<file path="config.mk">
export PLATFORM = ihp-sg13g2
export DESIGN_NAME = rotator_pipe
export DESIGN_NICKNAME = d
export VERILOG_FILES = /design/src/rtl/rotator_pipe.sv
export SDC_FILE = /design/constraint.sdc
export NUM_CORES = 1
export LEC_CHECK = 0
export BUFFER_PORTS_ARGS = -buffer_cell sg13g2_buf_2
export CAP_MARGIN = 40
export CELL_PAD_IN_SITES_DETAIL_PLACEMENT = 0
export CELL_PAD_IN_SITES_GLOBAL_PLACEMENT = 2
export CORE_UTILIZATION = 36
export CTS_BUF_LIST = sg13g2_buf_4 sg13g2_buf_8
export DETAILED_ROUTE_END_ITERATION = 16
export GPL_TIMING_DRIVEN = 0
export PLACE_DENSITY = 0.81
export SYNTH_ARGS = -nofsm -noshare
export SYNTH_HDL_FRONTEND = slang
export SYNTH_SLANG_ARGS = --single-unit
</file>
<file path="constraint.sdc">
create_clock -name clk -period 0.87 [get_ports clk]
set_clock_uncertainty 0.2 [all_clocks]
set_input_delay 0.1305 -clock clk [delete_from_list [all_inputs] [get_ports clk]]
set_output_delay 0.1305 -clock clk [all_outputs]
set_load 0.005 [all_outputs]
</file>
<file path="src/rtl/rotator_pipe.sv">
// Pipelined barrel rotator/shifter: S = log2(N) stages, each applying a 2^k step.
// Optional out_zero result flag when ROTATOR_PIPE_ZERO_FLAG_EN is defined.

module rotator_stage #(
  parameter int N = 8,
  parameter int K = 0
) (
  input  logic [N-1:0] d,
  input  logic [2:0]   mode,
  input  logic         bit_en,
  output logic [N-1:0] q
);
  localparam int DIST = 1 << K;

  always_comb begin
    q = d;
    if (bit_en) begin
      unique case (mode)
        3'b000:  q = {d[N-1-DIST:0], d[N-1:N-DIST]};
        3'b001:  q = {d[DIST-1:0], d[N-1:DIST]};
        3'b010:  q = {d[N-1-DIST:0], {DIST{1'b0}}};
        3'b011:  q = {{DIST{1'b0}}, d[N-1:DIST]};
        3'b100:  q = {{DIST{d[N-1]}}, d[N-1:DIST]};
        default: q = d;
      endcase
    end
  end
endmodule

module rotator_pipe #(
  parameter int N = 8,
  parameter int S = $clog2(N)
) (
  input  logic         clk,
  input  logic         rstN,
  input  logic         in_valid,
  output logic         in_ready,
  input  logic [N-1:0] in_data,
  input  logic [S-1:0] in_amount,
  input  logic [2:0]   in_mode,
  output logic         out_valid,
  input  logic         out_ready,
`ifdef ROTATOR_PIPE_ZERO_FLAG_EN
  output logic         out_zero,
`endif
  output logic [N-1:0] out_data
);

  // Index 0 is the unregistered input side; 1..S are stage registers.
  logic [S:0]          vld_pipe;
  logic [S:0][N-1:0]   data_pipe;
  // Control is only needed by stages 0..S-1, so it stops one short of data.
  logic [S-1:0][S-1:0] amt_pipe;
  logic [S-1:0][2:0]   mode_pipe;
  logic [S-1:0][N-1:0] stage_res;
  logic                advance;

  assign advance      = !out_valid || out_ready;
  assign in_ready     = advance;
  assign vld_pipe[0]  = in_valid;
  assign data_pipe[0] = in_data;
  assign amt_pipe[0]  = in_amount;
  assign mode_pipe[0] = in_mode;

  genvar k;
  generate
    for (k = 0; k < S; k++) begin : g_stage
      rotator_stage #(.N(N), .K(k)) u_stage (
        .d      (data_pipe[k]),
        .mode   (mode_pipe[k]),
        .bit_en (amt_pipe[k][k]),
        .q      (stage_res[k])
      );

      always_ff @(posedge clk or negedge rstN) begin
        if (!rstN) begin
          vld_pipe[k+1]  <= 1'b0;
          data_pipe[k+1] <= '0;
        end else if (advance) begin
          vld_pipe[k+1]  <= vld_pipe[k];
          data_pipe[k+1] <= stage_res[k];
        end
      end

      if (k < S-1) begin : g_ctl
        always_ff @(posedge clk or negedge rstN) begin
          if (!rstN) begin
            amt_pipe[k+1]  <= '0;
            mode_pipe[k+1] <= '0;
          end else if (advance) begin
            amt_pipe[k+1]  <= amt_pipe[k];
            mode_pipe[k+1] <= mode_pipe[k];
          end
        end
      end
    end
  endgenerate

  assign out_valid = vld_pipe[S];
  assign out_data  = data_pipe[S];

`ifdef ROTATOR_PIPE_ZERO_FLAG_EN
  // Registered beside the last data stage so it never adds a path from in_data.
  always_ff @(posedge clk or negedge rstN) begin
    if (!rstN)        out_zero <= 1'b0;
    else if (advance) out_zero <= vld_pipe[S-1] && (stage_res[S-1] == '0);
  end
`endif

endmodule

</file>
; ---- Word level (Yosys, flattened, before mapping)
; Cells that the tools add are included.
; Widths: inputs -> output; s select.
[word_totals]
out_inout_bits = 10
input_bits = 18
wordCells = 34
reg_bits = 39
[op_classes]
eq_ne = 12
mux = 6
n_reduce_logical = 6
[ops]
columns = op, n
row1 = $pmux 8 s5, 2
row2 = $pmux 8 s4, 1
row3 = $mux 8, 3
row4 = $eq 3x2->1 const B, 6
row5 = $eq 3x1->1 const B, 3
row6 = $eq 3x3->1 const B, 3
row7 = $logic_not 3->1, 3
row8 = $reduce_or 2->1, 1
row9 = $logic_not 1->1, 1
row10 = $logic_or 1x1->1, 1

; ---- Depth between registers and ports, before layout
[logic_depth]
depth_word = 4
depth_mapped = 6

; ---- Cells and area by module
; Synthesis repeated with hierarchy kept, for this count alone.
[hier_totals]
cells_unflattened = 229
hier_area_um2 = 4087.6
[modules_own_cells]
columns = module, cells_each, instances, area_each_um2, seq_area_each_um2
row1 = rotator_pipe, 85, 1, 2652.7, 1763.6
row2 = rotator_stage at g_stage[1].u_stage, 59, 1, 580.5, 0.0
row3 = rotator_stage at g_stage[0].u_stage, 55, 1, 546.1, 0.0
row4 = rotator_stage at g_stage[2].u_stage, 30, 1, 308.3, 0.0

; ---- Least setup slack after synthesis
; No wires, ideal clock.
[synth_timing]
kind = reg-to-reg
startpoint = reg mode_pipe[6] (netlist name)
endpoint = reg data_pipe (netlist bit out_data[3])
required_time_ns = 0.543
setup_time_ns = 0.127
stages_incl_launch_ff = 6
arrival_time_ns = 0.630
setup_slack_ns = -0.087
path_cell_list = dfrbpq_1 buf_4 mux2_1 nor2b_2 a22oi_1 o21ai_1
[synth_via]
elab_chain_len = 4
word_cells_on_any_way = 8
cone_classes = 4 x eq/ne / 2 x mux / 2 x reduce/logical
[synth_rtl]
columns = element, line
row1 = start: declaration, 54  ; logic [S-1:0][2:0] mode_pipe;
row2 = start signal: indexed assignment, 92  ; mode_pipe[k+1] <= mode_pipe[k];
row3 = $eq 3x1->1 or $logic_not 3->1 (tied branches), 18  ; unique case (mode)
row4 = $reduce_or 2->1 (no source line), --
row5 = $pmux 8 s4 *, 18
row6 = $mux 8 *, 17  ; if (bit_en) begin
row7 = end signal: indexed assignment, 81  ; data_pipe[k+1] <= stage_res[k];
row8 = end: declaration, 51  ; logic [S:0][N-1:0] data_pipe;
; Every way passes the cells marked *; elsewhere a longest branch is shown, timed or not.
; A chain may end at the register's enable or synchronous reset.

; ---- Worst setup path in the final report
[layout_timing]
startpoint = reg vld_pipe[3] (netlist: out_valid)
endpoint = reg data_pipe[15] (netlist name)
[layout_via]
elab_chain_len = 2
[layout_rtl]
columns = element, line
row1 = start: declaration, 50  ; logic [S:0] vld_pipe;
row2 = start signal: indexed assignment, 80  ; vld_pipe[k+1] <= vld_pipe[k];
row3 = $logic_not 1->1, 58  ; assign advance = !out_valid || out_ready;
row4 = $logic_or 1x1->1, 58
; Every way passes these cells.

==> impl_metrics.json <==
{
  "cts_buffers": 9,
  "grt_pass1_wl_um": 12400,
  "clkSinkCount": 36,
  "routed_wirelength_um": 7960,
  "hpwl_um": 5470,
  "maxSlewHeadroom_pct": 90.9,
  "clkTransAtPathRegs_ps": 50,
  "dpl.cell_count": 255,
  "wl_per_cell_um": 26.8,
  "seqPwrFrac_pct": 53.4,
  "holdWs_ps": -44.1,
  "final_common_cell": "dfrbpq_1",
  "final_cell_area_mm2": 0.00508,
  "clkLatencyLatePin_ps": 230,
  "status": "complete, but fails checks",
  "synth-seq-area-share_pct": 48.0,
  "hold_path.class": "in2reg",
  "die_area_mm2": 0.0185,
  "cts_max_level": 3,
  "max-vdd-ir-drop_v": 0.00744,
  "p_switching_mw": 1.49,
  "antenna_found_initial": 0,
  "clockPowerShare_pct": 13.2,
  "max_freq_ghz": 0.809,
  "combPwrFrac_pct": 33.3,
  "synthToLayoutAreaGrowth_pct": 38.4,
  "finalCritPeriodShare_pct": 142,
  "via_count": 1879,
  "grt_max_degree": 9,
  "cp_data_arrival_time_ps": 1140,
  "cts_root_buf": "buf_4",
  "clockBufferDepth": 2,
  "portBuffers": 26,
  "fin_ws_ps": -367,
  "synth-seq-cells": 36,
  "cp.required_ps": 780,
  "drtPass1Iterations": 6,
  "fin_nets": 313,
  "start_util_pct": 37.3,
  "ioPinCount": 28,
  "yosysWarnings": 1,
  "insertedDiodeCount": 0,
  "via_per_inst": 6.33,
  "final_layout_size_suffix_gt1_share_pct": 26.6,
  "synthTopCellsByArea": "dfrbpq_1 48%, a22oi_1 9.7%, mux2_1 8.4%, o21ai_1 7.9%, a21oi_1 3.7%",
  "utilization_pct": 51.6,
  "grt_pass1_vias": 1910,
  "critPathMaxFanout": 8,
  "syn-cell-area_mm2": 0.00367,
  "crit_type": "reg2reg",
  "grt-ovfl-total": 0,
  "coreArea_mm2": 0.00986,
  "start_kind": "flip-flop",
  "synth.distinct_cells": 25,
  "slew_violations": 0,
  "synthesis.nets": 233,
  "mostFrequentLayoutCells": "35 x dfrbpq_1, 33 x a22oi_1, 32 x o21ai_1",
  "worst_pin_slew_ps": 228,
  "swShare_pct": 24.6,
  "setup_tns_ps": -12280,
  "die_h_um": 136,
  "syn_avg_cell_area_um2": 17.1,
  "track_usage_pct": 6.21,
  "p_leak_nw": 344,
  "power_density_mw_per_mm2": 1190,
  "cp-end-kind": "flip-flop",
  "drc": 0,
  "taps": 0,
  "fanout_violations": 0,
  "rsz0062_at_grt": "yes",
  "drv_cap": 0,
  "layout_min_cycle_time_ps": 1240,
  "synth_top_area_share_pct": 48.0,
  "violations": "negative hold slack, negative setup slack",
  "synth_top_area_cell": "dfrbpq_1",
  "die_w_um": 136,
  "place_congestion": 0.493,
  "ant_nets": 0,
  "stdcell_count": 297,
  "std_cell_rows": 26,
  "syn_inst": 215,
  "hold_violations": 8,
  "post_dp_cell_area_mm2": 0.00412,
  "synth_ff_type": "dfrbpq_1",
  "drtIter0Drc": 124,
  "cts_tree": "done",
  "intPower_mw": 4.56,
  "setup_violations": 38
}
metal layers:
layer	part of all wire [%]	wire, um	vias up	global-route usage (%)
Metal5	0	0	-	0
Metal1	-	-	967	-
Metal4	4.5	355	0	0.305
Metal3	43	3400	68	9.39
Metal2	53	4200	844	15.9
power groups by stage:
stage / Combinational, mW / Clock (mW) / Sequential, mW
finish: 2.02 / 0.801 / 3.23
global route: 2.19 / 0.906 / 3.30
CTS: 1.93 / 0.823 / 3.23
detailed placement: 1.49 / 0 / 3.27
global placement: 1.44 / 0 / 3.26
floorplan: 1.09 / 0 / 3.17
final timing paths:
path,startpoint,endpoint,slack [ps],cells after the start
setup / recovery,out_valid,data_pipe[15],-370,8
hold / removal,in_amount[0],data_pipe[15],-40,3
setup reg to reg,out_valid,data_pipe[15],-370,8
hold reg to reg,vld_pipe[2],out_valid,100,1
max in group asynchronous,rstN,out_data[0],10,2
min in group asynchronous,rstN,data_pipe[9],80,2
cell type report:
cell class,instances,area (um^2)
buffer,11,307
inverter,9,79.8
fill,551,4780
multi-input combinational,150,1610
sequential,36,1770
clock inverter,4,21.8
clock buffer,9,131
timing repair buffer,78,1170
synth_stat cells, types with 3 or more instances:
master	count
nor2_1	3
inv_1	7
a21oi_1	15
nand2_1	16
dfrbpq_1	36
nand2b_1	12
buf_8	3
buf_4	4
buf_1	10
o21ai_1	32
nor2b_2	4
nor2b_1	5
mux2_1	17
nor3_1	3
a22oi_1	33
stage by stage:
step                total power [mW]  hold slack (ps)  setup WS, ps
global route                    6.39            -54.9          -424
finish                          6.05            -44.1          -367
detailed placement              4.76             71.4          -660
CTS                             5.98            -51.6          -374
floorplan                       4.26             27.5         -72.0
global placement                4.70             69.3          -183
logic make-up (layout without fill, tap and decap cells):
logic type	Yosys count	in the layout	share of synthesized area (%)
and+or+nand+nor	48	48	11.6
AOI/OAI and AO/OA	85	85	23.2
muxes	17	17	8.40
buffers and inverters	29	111	8.74
DFF	36	36	48.0
worst max-delay path: stages (launching register included):
cell      delay (ps)
dfrbpq_1         180
nor2b_2          150
buf_16           110
buf_4             90
buf_16            70
buf_8             60
a21oi_2           60
a22oi_1          120
o21ai_1           60
flip-flops by register name (all words and copies together) (netlist names):
signal / cells
amt_pipe: 3
data_pipe: 16
mode_pipe: 6
out_valid: 1
out_data: 8
vld_pipe: 2
repair_timing:
action	4_1_cts	5_1_grt
resized for setup	40	14
hold endpoints to repair	18	12
setup endpoints to repair	53	44
setup buffers	21	5
pin swaps	6	5
hold buffers	14	2
No activity file was read; power rests on OpenSTA's default activity.
